[config.mk]
export PLATFORM = ihp-sg13g2
export DESIGN_NAME = as_cgu_multi
export DESIGN_NICKNAME = d
export VERILOG_FILES = /design/src/rtl/as_cgu_multi_pkg.sv /design/src/rtl/as_cgu_chan.sv /design/src/rtl/as_cgu_multi.sv
export SDC_FILE = /design/constraint.sdc
export NUM_CORES = 1
export LEC_CHECK = 0
export BUFFER_PORTS_ARGS = -buffer_cell sg13g2_buf_2
export CAP_MARGIN = 20
export CELL_PAD_IN_SITES_DETAIL_PLACEMENT = 0
export CELL_PAD_IN_SITES_GLOBAL_PLACEMENT = 1
export CORE_MARGIN = 20
export CORE_UTILIZATION = 45
export CTS_CLUSTER_DIAMETER = 40
export DETAILED_ROUTE_END_ITERATION = 16
export PLACE_DENSITY = 0.82
export SYNTH_ARGS = -nofsm -noshare
export SYNTH_HDL_FRONTEND = slang
export SYNTH_SLANG_ARGS = --single-unit
[constraint.sdc]
create_clock -name clk_i -period 1.7 [get_ports clk_i]
set_input_delay 0.17 -clock clk_i [delete_from_list [all_inputs] [get_ports clk_i]]
set_output_delay 0.17 -clock clk_i [all_outputs]
set_load 0.01 [all_outputs]
[src/rtl/as_cgu_multi_pkg.sv]
// Shared types and reset defaults for the multi-channel clock generation unit.
package as_cgu_multi_pkg;

    localparam int CGU_CNT_W = 8;
    typedef logic [CGU_CNT_W-1:0] cgu_div_t;

    localparam cgu_div_t clk_core_div = 8'd4;
    localparam cgu_div_t clk_qspi_div = 8'd6;
    localparam cgu_div_t clk_bus1_div = 8'd5;
    localparam cgu_div_t clk_bus2_div = 8'd8;

    localparam int CGU_NUM_CH_DEFAULT = 4;

    // Element [k] is the reset divisor of channel k.
    localparam cgu_div_t [CGU_NUM_CH_DEFAULT-1:0] CGU_DIV_RST_DEFAULT =
        {clk_bus2_div, clk_bus1_div, clk_qspi_div, clk_core_div};

    typedef enum logic {
        CH_IDLE = 1'b0,
        CH_RUN  = 1'b1
    } cgu_chan_state_e;

endpackage

[src/rtl/as_cgu_chan.sv]
// One divided-clock channel: counter, active/shadow divisor, enable drain and sync restart.
module as_cgu_chan
    import as_cgu_multi_pkg::*;
#(
    parameter int               CNT_W   = 8,
    parameter logic [CNT_W-1:0] DIV_RST = 4
) (
    input  logic             clk_i,
    input  logic             rst_ni,
    input  logic             en_i,
    input  logic             sync_i,
    input  logic             wr_en_i,
    input  logic [CNT_W-1:0] wr_div_i,
    output logic             clk_o,
    output logic             tick_o,
    output logic             pend_o,
    output cgu_chan_state_e  state_o
);

    function automatic logic [CNT_W-1:0] clamp_div(input logic [CNT_W-1:0] d);
        return (d < CNT_W'(2)) ? CNT_W'(2) : d;
    endfunction

    localparam logic [CNT_W-1:0] DIV_RST_C = clamp_div(DIV_RST);

    cgu_chan_state_e  state_q, state_d;
    logic [CNT_W-1:0] cnt_q, div_act_q, div_shd_q;
    logic [CNT_W-1:0] cnt_inc, half;
    logic             pend_q, clk_q, tick_q;
    logic             run, boundary, restart, apply_shd;

    always_ff @(posedge clk_i or negedge rst_ni) begin
        if (!rst_ni) begin
            state_q <= CH_IDLE;
        end else begin
            state_q <= state_d;
        end
    end

    // A running channel only returns to idle at the end of a full period.
    always_comb begin
        state_d = state_q;
        case (state_q)
            CH_IDLE: if (en_i) state_d = CH_RUN;
            CH_RUN:  if (boundary && !en_i) state_d = CH_IDLE;
            default: state_d = CH_IDLE;
        endcase
    end

    // Sync only restarts channels whose enable is still requested.
    always_comb begin
        run       = (state_q == CH_RUN);
        boundary  = run && (cnt_q == div_act_q - CNT_W'(1));
        restart   = en_i && (!run || boundary || sync_i);
        apply_shd = pend_q && (!run || boundary || (sync_i && en_i));
        cnt_inc   = cnt_q + CNT_W'(1);
        half      = div_act_q >> 1;
    end

    always_ff @(posedge clk_i or negedge rst_ni) begin
        if (!rst_ni) begin
            cnt_q     <= '0;
            clk_q     <= 1'b0;
            tick_q    <= 1'b0;
            pend_q    <= 1'b0;
            div_act_q <= DIV_RST_C;
            div_shd_q <= DIV_RST_C;
        end else begin
            tick_q <= restart;
            if (restart) begin
                cnt_q <= '0;
                clk_q <= 1'b1;
            end else if (run && !boundary) begin
                cnt_q <= cnt_inc;
                clk_q <= (cnt_inc < half);
            end else begin
                cnt_q <= '0;
                clk_q <= 1'b0;
            end
            if (apply_shd) begin
                div_act_q <= div_shd_q;
            end
            // A write coinciding with an apply lands in the shadow and stays pending.
            if (wr_en_i) begin
                div_shd_q <= clamp_div(wr_div_i);
                pend_q    <= 1'b1;
            end else if (apply_shd) begin
                pend_q <= 1'b0;
            end
        end
    end

    assign clk_o   = clk_q;
    assign tick_o  = tick_q;
    assign pend_o  = pend_q;
    assign state_o = state_q;

endmodule

[src/rtl/as_cgu_multi.sv]
// N-channel clock generation unit: one as_cgu_chan per output plus divisor-write decode.
module as_cgu_multi
    import as_cgu_multi_pkg::*;
#(
    parameter int                     NUM_CH  = 4,
    parameter int                     CNT_W   = 8,
    parameter cgu_div_t [NUM_CH-1:0]  DIV_RST = CGU_DIV_RST_DEFAULT
) (
    input  logic                    clk_i,
    input  logic                    rst_ni,
    input  logic [NUM_CH-1:0]       en_i,
    input  logic                    sync_i,
    input  logic                    wr_en_i,
    input  logic [$clog2(NUM_CH):0] wr_ch_i,
    input  logic [CNT_W-1:0]        wr_div_i,
    output logic [NUM_CH-1:0]       clk_o,
    output logic [NUM_CH-1:0]       tick_o,
    output logic [NUM_CH-1:0]       pend_o,
    output logic [NUM_CH-1:0]       run_o
);

    localparam int CH_W = $clog2(NUM_CH) + 1;

    // Out-of-range channel indices match no instance and are dropped.
    for (genvar k = 0; k < NUM_CH; k++) begin : g_ch
        cgu_chan_state_e state;
        logic            wr_sel;

        assign wr_sel = wr_en_i && (wr_ch_i == CH_W'(k));

        as_cgu_chan #(
            .CNT_W   (CNT_W),
            .DIV_RST (CNT_W'(DIV_RST[k]))
        ) u_chan (
            .clk_i    (clk_i),
            .rst_ni   (rst_ni),
            .en_i     (en_i[k]),
            .sync_i   (sync_i),
            .wr_en_i  (wr_sel),
            .wr_div_i (wr_div_i),
            .clk_o    (clk_o[k]),
            .tick_o   (tick_o[k]),
            .pend_o   (pend_o[k]),
            .state_o  (state)
        );

        assign run_o[k] = (state == CH_RUN);
    end

endmodule

==> flow_results.xml, run 1 <==
<?xml version="1.0" encoding="UTF-8"?>
<metrics>
  <group name="timing">
    <metric name="post-route-min-period" unit="ps">1540</metric>
    <metric name="worstMarginPinSlew" unit="ps">359</metric>
    <metric name="final.hold.worst_slack" unit="ps">48.4</metric>
    <metric name="summed_negative_setup_slack_over_all_endpoints" unit="ps">0</metric>
    <metric name="pins_over_their_fanout_limit" unit="">1</metric>
    <metric name="hold_viol" unit="">0</metric>
    <metric name="rsz0062_at_grt" unit="">no</metric>
    <metric name="final.period_utilization" unit="%">90.4</metric>
    <metric name="max_slew_margin" unit="%">85.7</metric>
    <metric name="achievable-frequency" unit="MHz">651</metric>
    <metric name="final_max_tran_viols" unit="">0</metric>
    <metric name="skew" unit="ps">4.87</metric>
    <metric name="setup_viol_count_final" unit="">0</metric>
  </group>
  <group name="placed_design">
    <metric name="detailedPlacementHpwl" unit="mm">13.6</metric>
    <metric name="dpl.cell_count" unit="">677</metric>
    <metric name="place.port_buffers" unit="">34</metric>
    <metric name="finalWeightedCongestion" unit="">0.485</metric>
  </group>
  <group name="global_route">
    <metric name="global_route_wire_length_before_repair" unit="mm">28.8</metric>
    <metric name="antenna_found_initial" unit="">0</metric>
    <metric name="first_global_vias" unit="">4655</metric>
    <metric name="grt_overflow" unit="">0</metric>
    <metric name="global_router_s_overall_resource_usage" unit="%">6.14</metric>
    <metric name="grt_start_max_net_pins" unit="">17</metric>
  </group>
  <group name="clocking">
    <metric name="library_cell_used_as_clock_root_buffer" unit="">sg13g2_buf_8</metric>
    <metric name="cts-buffers-inserted" unit="">17</metric>
    <metric name="cts-hold-fix-buffers" unit="">0</metric>
    <metric name="cts_max_path_buffers" unit="">2</metric>
    <metric name="clkLatencyLatePin" unit="ps">300</metric>
    <metric name="clock_sinks" unit="">112</metric>
    <metric name="clkSlewWorstSetupHoldPaths" unit="ps">30</metric>
    <metric name="level_count_of_the_clock_h_tree" unit="">4</metric>
    <metric name="tritoncts" unit="">done</metric>
  </group>
  <group name="worst_hold_path">
    <metric name="holdCritPathClass" unit="">input port to flip-flop</metric>
  </group>
  <group name="floorplanning">
    <metric name="floorplan.initialDensity" unit="%">46.5</metric>
    <metric name="core_area" unit="mm²">0.0246</metric>
    <metric name="std_cell_rows" unit="">41</metric>
    <metric name="num_tap_cells" unit="">0</metric>
    <metric name="design.die.area" unit="mm²">0.0398</metric>
    <metric name="die_x" unit="µm">199</metric>
    <metric name="pin_count" unit="">35</metric>
    <metric name="die-height" unit="µm">199</metric>
  </group>
  <group name="routing">
    <metric name="top_layer" unit="">Metal5</metric>
    <metric name="metal4RoutedLength" unit="µm">370</metric>
    <metric name="dr_total_vias" unit="">4639</metric>
    <metric name="final_antenna_net_count" unit="">0</metric>
    <metric name="wl_per_cell" unit="µm">25.4</metric>
    <metric name="drt_iter0_markers" unit="">199</metric>
    <metric name="vias_per_cell" unit="">6.65</metric>
    <metric name="drt-metal2-wl" unit="mm">9.77</metric>
    <metric name="route.final.wire_length" unit="mm">17.8</metric>
    <metric name="metal3_length" unit="mm">7.61</metric>
    <metric name="drt_first_pass_iters" unit="">4</metric>
    <metric name="drt_drc" unit="">0</metric>
  </group>
  <group name="cells_and_area">
    <metric name="area_delta_synth_final" unit="%">5.99</metric>
    <metric name="num_antenna_cells" unit="">0</metric>
    <metric name="layout.nets" unit="">719</metric>
    <metric name="area.sequential" unit="mm²">0.00549</metric>
    <metric name="layoutNonFillerInstCount" unit="">698</metric>
    <metric name="layout.filler_cells" unit="">1339</metric>
    <metric name="drive_gt1_share" unit="%">9.17</metric>
    <metric name="multi_input_area" unit="mm²">0.00503</metric>
  </group>
  <group name="pwr">
    <metric name="p_leak" unit="nW">863</metric>
    <metric name="power_density" unit="mW/mm²">790</metric>
    <metric name="design_power_total" unit="mW">9.58</metric>
    <metric name="worst_ir_drop_vdd" unit="µV">9460</metric>
  </group>
  <group name="run">
    <metric name="max_cap_violations" unit="">0</metric>
  </group>
  <group name="critical_path">
    <metric name="crit_required" unit="ps">1880</metric>
    <metric name="path_max_fanout" unit="">8</metric>
    <metric name="cp_slowest_stage_delay" unit="ps">250</metric>
    <metric name="worst_path_max_delay_cell" unit="">sg13g2_dfrbpq_1</metric>
    <metric name="worst-path-buf-inv" unit="">1</metric>
    <metric name="cp.arrival" unit="ps">1710</metric>
    <metric name="cp_top_family" unit="">simple AND/OR/NAND/NOR gates</metric>
    <metric name="endpoint_kind_of_the_worst_setup_timing_path" unit="">flip-flop</metric>
    <metric name="cp_cell_sequence" unit="">nand3b_1 &gt; nor2_1 &gt; xor2_1 &gt; a221oi_1 &gt; nor3_1 &gt; o21ai_1 &gt; buf_2 &gt; mux2_1</metric>
    <metric name="critical_path_class" unit="">flip-flop to flip-flop</metric>
    <metric name="worst_setup_path_start_kind" unit="">flip-flop</metric>
  </group>
  <group name="status">
    <metric name="run_status" unit="">finished with violations</metric>
    <metric name="failed_checks" unit="">fanout limit</metric>
  </group>
  <group name="synthesis">
    <metric name="synth_flop_cell" unit="">sg13g2_dfrbpq_1</metric>
    <metric name="yosysWarningCount" unit="">1</metric>
    <metric name="synth.net_count" unit="">684</metric>
    <metric name="ys_ff_latch" unit="">112</metric>
    <metric name="synth_cell_type_count" unit="">35</metric>
    <metric name="syn-mean-instance-area" unit="µm²">17.2</metric>
    <metric name="seq_area_frac_synth" unit="%">48.0</metric>
    <metric name="post_synth_inst_count" unit="">665</metric>
    <metric name="synth.cell_area" unit="mm²">0.0114</metric>
  </group>
</metrics>
stage by stage:
stage / cell area, µm² / util (%) / setup WS, ps
2_1_floorplan: 11400 / - / 309
3_3_place_gp: 11300 / 46.0 / 181
3_5_place_dp: 11300 / 46.0 / 113
4_1_cts: 12100 / 49.1 / 95.1
5_1_grt: 12100 / 49.2 / 28.4
6_report: 12100 / 49.2 / 164
flip-flops by register name, indices dropped and copies added, names as in the netlist:
signal / cells
g_ch.u_chan.clk_o: 4
g_ch.u_chan.div_shd_q: 32
g_ch.u_chan.state_o: 4
g_ch.u_chan.cnt_q: 32
g_ch.u_chan.pend_o: 4
g_ch.u_chan.div_act_q: 32
g_ch.u_chan.tick_o: 4
worst reg2reg max path, stage by stage (launching register included):
cell,delay [ps]
sg13g2_dfrbpq_1,250
sg13g2_nand3b_1,210
sg13g2_nor2_1,140
sg13g2_xor2_1,90
sg13g2_a221oi_1,180
sg13g2_nor3_1,90
sg13g2_o21ai_1,110
sg13g2_buf_2,170
sg13g2_mux2_1,180
cells in the final DEF, fill, tap and decap left out, types with 24 or more instances in the layout:
cell,instances
sg13g2_nand2b_1,28
sg13g2_nor2_1,47
sg13g2_inv_1,27
sg13g2_a21oi_1,29
sg13g2_nand2_1,38
sg13g2_o21ai_1,50
sg13g2_buf_2,39
sg13g2_buf_1,47
sg13g2_xnor2_1,24
sg13g2_dfrbpq_1,112
sg13g2_mux2_1,61
path summary, 6_finish.rpt:
| path | endpoint | slack [ps] | from | depth (start not counted) |
|---|---|---|---|---|
| setup / recovery | g_ch[1].u_chan.div_act_q[4] | 160 | g_ch[1].u_chan.div_act_q[1] | 8 |
| hold / removal | g_ch[2].u_chan.state_o | 50 | en_i[2] | 2 |
| setup reg to reg | g_ch[1].u_chan.div_act_q[4] | 160 | g_ch[1].u_chan.div_act_q[1] | 8 |
| hold reg to reg | g_ch[0].u_chan.div_shd_q[2] | 280 | g_ch[0].u_chan.div_shd_q[2] | 2 |
| max in group asynchronous | g_ch[1].u_chan.div_act_q[6] | 1060 | rst_ni | 3 |
| min in group asynchronous | g_ch[2].u_chan.div_act_q[2] | 120 | rst_ni | 1 |
layer usage:
layer,global-route usage (%),vias up
Metal5,0,-
Metal4,0.0338,5
Metal3,9.45,106
Metal2,15.8,2121
Metal1,-,2407
cells by family after synthesis:
group / after synthesis / share of synthesized area (%)
xor gates and xnor gates: 47 / 5.96
DFF: 112 / 48.0
AOI/OAI and AO/OA: 118 / 10.4
muxes: 62 / 9.85
and+or+nand+nor: 228 / 17.7
buffers and inverters: 98 / 8.04
where the power goes:
group          switching (mW)  total [mW]  internal [mW]
Combinational            1.06        2.25           1.19
Clock                   0.718        2.13           1.41
Sequential              0.621        5.20           4.58
Total                    2.40        9.58           7.18
synthesized netlist by cell type (2+ instances only):
cell             number  share of area, %
sg13g2_nand2b_1      28               2.2
sg13g2_or2_1         10              0.79
sg13g2_inv_1         27               1.3
sg13g2_or4_1          2              0.25
sg13g2_buf_2         12              0.95
sg13g2_a221oi_1       7              0.89
sg13g2_a22oi_1       17               1.6
sg13g2_a21o_1        15               1.7
sg13g2_xnor2_1       24               3.0
sg13g2_nor2_1        47               3.0
sg13g2_nor2_2         2              0.19
sg13g2_nor3_1        16               1.3
sg13g2_buf_1         42               2.7
sg13g2_buf_8          9               1.9
sg13g2_and4_1         5              0.63
sg13g2_or3_1          2              0.22
sg13g2_nor2b_1       17               1.3
sg13g2_o21ai_1       50               4.0
sg13g2_nand3_1       23               1.8
sg13g2_buf_4          7              0.89
sg13g2_a21oi_1       29               2.3
sg13g2_nand2_1       38               2.4
sg13g2_nor4_1         7              0.67
sg13g2_mux2_1        61               9.7
sg13g2_or2_2          2              0.19
sg13g2_dfrbpq_1     112                48
sg13g2_nand3b_1       5              0.56
sg13g2_xor2_1        23               2.9
sg13g2_and2_1        11              0.87
sg13g2_nand4_1       10              0.95
layout make-up:
| type | count | area share, % |
|---|---|---|
| Clock buffer | 17 | 6.18 |
| Inverter | 27 | 1.21 |
| Multi-Input combinational cell | 455 | 41.5 |
| Sequential cell | 112 | 45.2 |
| Timing Repair Buffer | 87 | 5.85 |
what timing repair did:
action / 4_1_cts / 5_1_grt
setup buffers: 0 / 4
setup endpoints to repair: 0 / 27
gates resized for setup: 0 / 1
Note: power is estimated with default switching activity, not from simulation.
==> run 2, diff against run 1 <==
--- a/config.mk
+++ b/config.mk
@@ -14,6 +14,7 @@
 export CTS_CLUSTER_DIAMETER = 40
 export DETAILED_ROUTE_END_ITERATION = 16
 export PLACE_DENSITY = 0.82
+export SETUP_SLACK_MARGIN = 0.4
 export SYNTH_ARGS = -nofsm -noshare
 export SYNTH_HDL_FRONTEND = slang
 export SYNTH_SLANG_ARGS = --single-unit
==> flow_results.xml, run 2 (synthesis gave the netlist of run 1 again) <==
<?xml version="1.0" encoding="UTF-8"?>
<metrics>
  <group name="status">
    <metric name="run_status" unit="">finished with violations</metric>
    <metric name="failed_checks" unit="">fanout limit</metric>
  </group>
  <group name="run">
    <metric name="max_cap_violations" unit="">0</metric>
  </group>
  <group name="floorplanning">
    <metric name="pin_count" unit="">35</metric>
    <metric name="die-height" unit="µm">199</metric>
    <metric name="std_cell_rows" unit="">41</metric>
    <metric name="floorplan.initialDensity" unit="%">46.5</metric>
    <metric name="die_x" unit="µm">199</metric>
    <metric name="core_area" unit="mm²">0.0246</metric>
    <metric name="num_tap_cells" unit="">0</metric>
    <metric name="design.die.area" unit="mm²">0.0398</metric>
  </group>
  <group name="cells_and_area">
    <metric name="area.sequential" unit="mm²">0.00554</metric>
    <metric name="layout.nets" unit="">771</metric>
    <metric name="num_antenna_cells" unit="">0</metric>
    <metric name="layout.filler_cells" unit="">1333</metric>
    <metric name="layout_commonest_cell" unit="">sg13g2_buf_1</metric>
    <metric name="multi_input_area" unit="mm²">0.00524</metric>
    <metric name="biggestRegsByFlops" unit="">g_ch.u_chan.cnt_q (32), g_ch.u_chan.div_act_q (32), g_ch.u_chan.div_shd_q (32)</metric>
    <metric name="area_delta_synth_final" unit="%">14.2</metric>
    <metric name="drive_gt1_share" unit="%">21.0</metric>
    <metric name="post-route-util" unit="%">53.0</metric>
    <metric name="layout.cells.most_common_list" unit="">sg13g2_buf_1 (91), sg13g2_dfrbpq_1 (82), sg13g2_mux2_1 (61)</metric>
  </group>
  <group name="clocking">
    <metric name="cts-hold-fix-buffers" unit="">0</metric>
    <metric name="tritoncts" unit="">done</metric>
    <metric name="clkLatencyLatePin" unit="ps">300</metric>
    <metric name="cts-buffers-inserted" unit="">17</metric>
    <metric name="cts_max_path_buffers" unit="">2</metric>
    <metric name="library_cell_used_as_clock_root_buffer" unit="">sg13g2_buf_8</metric>
    <metric name="clock_sinks" unit="">112</metric>
    <metric name="level_count_of_the_clock_h_tree" unit="">4</metric>
    <metric name="clkSlewWorstSetupHoldPaths" unit="ps">30</metric>
  </group>
  <group name="critical_path">
    <metric name="cp.arrival" unit="ps">1600</metric>
    <metric name="cp_cell_sequence" unit="">nor2_2 &gt; buf_1 &gt; a21oi_1 &gt; o21ai_1 &gt; a221oi_1 &gt; a221oi_1 &gt; nand2b_1 &gt; buf_8 &gt; mux2_1</metric>
    <metric name="critical_path.reg2reg.endpoint" unit="">g_ch[0].u_chan.div_act_q[7]</metric>
    <metric name="path_max_fanout" unit="">8</metric>
    <metric name="ff2ff_path_depth" unit="">9</metric>
    <metric name="r2r_start" unit="">g_ch[0].u_chan.div_act_q[1]</metric>
    <metric name="endpoint_kind_of_the_worst_setup_timing_path" unit="">flip-flop</metric>
    <metric name="worst_setup_path_start_kind" unit="">flip-flop</metric>
    <metric name="crit_required" unit="ps">1890</metric>
    <metric name="cp_slowest_stage_delay" unit="ps">200</metric>
    <metric name="worst_path_max_delay_cell" unit="">sg13g2_dfrbpq_2</metric>
    <metric name="cp_top_family" unit="">compound AO/OA/AOI/OAI gates</metric>
    <metric name="reg2reg_setup_slack" unit="ps">280</metric>
    <metric name="critical_path.most_common_cell" unit="">sg13g2_a221oi_1</metric>
    <metric name="critical_path_class" unit="">flip-flop to flip-flop</metric>
    <metric name="cp-startpoint" unit="">g_ch[0].u_chan.div_act_q[1]</metric>
    <metric name="worst-path-buf-inv" unit="">2</metric>
  </group>
  <group name="timing">
    <metric name="skew" unit="ps">6.78</metric>
    <metric name="hold_viol" unit="">0</metric>
    <metric name="worstMarginPinSlew" unit="ps">285</metric>
    <metric name="setup_viol_count_final" unit="">0</metric>
    <metric name="max_slew_margin" unit="%">88.6</metric>
    <metric name="summed_negative_setup_slack_over_all_endpoints" unit="ps">0</metric>
    <metric name="final.period_utilization" unit="%">83.4</metric>
    <metric name="post-route-min-period" unit="ps">1420</metric>
    <metric name="pins_over_their_fanout_limit" unit="">1</metric>
    <metric name="final_max_tran_viols" unit="">0</metric>
    <metric name="rsz0062_at_grt" unit="">yes</metric>
    <metric name="achievable-frequency" unit="MHz">705</metric>
  </group>
  <group name="global_route">
    <metric name="antenna_found_initial" unit="">0</metric>
    <metric name="global_route_wire_length_before_repair" unit="mm">30.2</metric>
    <metric name="grt_start_max_net_pins" unit="">17</metric>
    <metric name="global_router_s_overall_resource_usage" unit="%">6.50</metric>
    <metric name="first_global_vias" unit="">4760</metric>
    <metric name="grt_overflow" unit="">0</metric>
  </group>
  <group name="pwr">
    <metric name="power_density" unit="mW/mm²">788</metric>
    <metric name="worst_ir_drop_vdd" unit="µV">9950</metric>
    <metric name="p_leak" unit="nW">813</metric>
  </group>
  <group name="placed_design">
    <metric name="finalWeightedCongestion" unit="">0.477</metric>
    <metric name="detailedPlacementHpwl" unit="mm">13.7</metric>
    <metric name="place.port_buffers" unit="">34</metric>
  </group>
  <group name="routing">
    <metric name="final_antenna_net_count" unit="">0</metric>
    <metric name="wl_per_cell" unit="µm">25.2</metric>
    <metric name="vias_per_cell" unit="">6.36</metric>
    <metric name="drt_iter0_markers" unit="">229</metric>
    <metric name="drt_drc" unit="">0</metric>
    <metric name="drt_first_pass_iters" unit="">4</metric>
    <metric name="route.final.wire_length" unit="mm">19.2</metric>
    <metric name="dr_total_vias" unit="">4869</metric>
  </group>
  <group name="worst_hold_path">
    <metric name="whs_endpoint" unit="">g_ch[2].u_chan.state_o</metric>
    <metric name="holdCritPathClass" unit="">input port to flip-flop</metric>
    <metric name="min-delay-start" unit="">en_i[2]</metric>
    <metric name="timing.hold.worst_path_depth" unit="">2</metric>
  </group>
</metrics>
[run 2: changes by cell type in the layout (fill, tap and decap cells not counted), sizes merged]
cell,previous run,this run
buf,104,171
[run 2: cell type report]
| class | count | area share, % |
|---|---|---|
| Inverter | 27 | 1.14 |
| Sequential cell | 112 | 42.4 |
| Multi-Input combinational cell | 455 | 40.1 |
| Clock buffer | 32 | 6.57 |
| Timing Repair Buffer | 139 | 9.74 |
[run 2: repair_timing]
action                                  4_1_cts  5_1_grt
setup buffers                                38       15
endpoints found under the setup margin       74       80
gates resized for setup                      74       25
pin swaps                                    32       28
[run 2: how the worst max path moves through the flow]
stage                                             end  slack, ps  cells after the start
final                     g_ch[0].u_chan.div_act_q[7]        280                      9
after global routing      g_ch[0].u_chan.div_act_q[1]        170                      9
after CTS                 g_ch[2].u_chan.div_act_q[5]        340                      8
after detailed placement      g_ch[1].u_chan.cnt_q[6]         70                      8
after global placement        g_ch[1].u_chan.cnt_q[6]        140                      8
after floorplan           g_ch[0].u_chan.div_act_q[6]        370                      9
[run 2: power breakdown]
part           internal (mW)  total (mW)  switching [mW]
Clock                   1.51        2.28           0.773
Combinational           1.50        2.82            1.33
Sequential              4.63        5.18           0.551
[run 2: layer usage]
layer	up-vias	global-route usage [%]	routed length (µm)	share of wire (%)
Metal4	0	0	511	2.7
Metal1	2538	-	-	-
Metal5	-	0	0	0
Metal2	2213	17.4	11000	57
Metal3	118	9.46	7720	40
[run 2: per-stage QoR]
| step | instance area (µm²) | std cells | power (mW) | hold WS, ps | setup slack (ps) |
|---|---|---|---|---|---|
| 6_report | 13100 | 765 | 10.3 | 38.7 | 282 |
| 5_1_grt | 13100 | 765 | 10.8 | 10.4 | 174 |
| 4_1_cts | 12800 | 750 | 10.1 | 19.8 | 338 |
| 3_5_place_dp | 11400 | 680 | 7.49 | 276 | 68.4 |
| 3_3_place_gp | 11400 | 680 | 7.38 | 275 | 145 |
| 2_1_floorplan | 11500 | 665 | 7.22 | 251 | 371 |
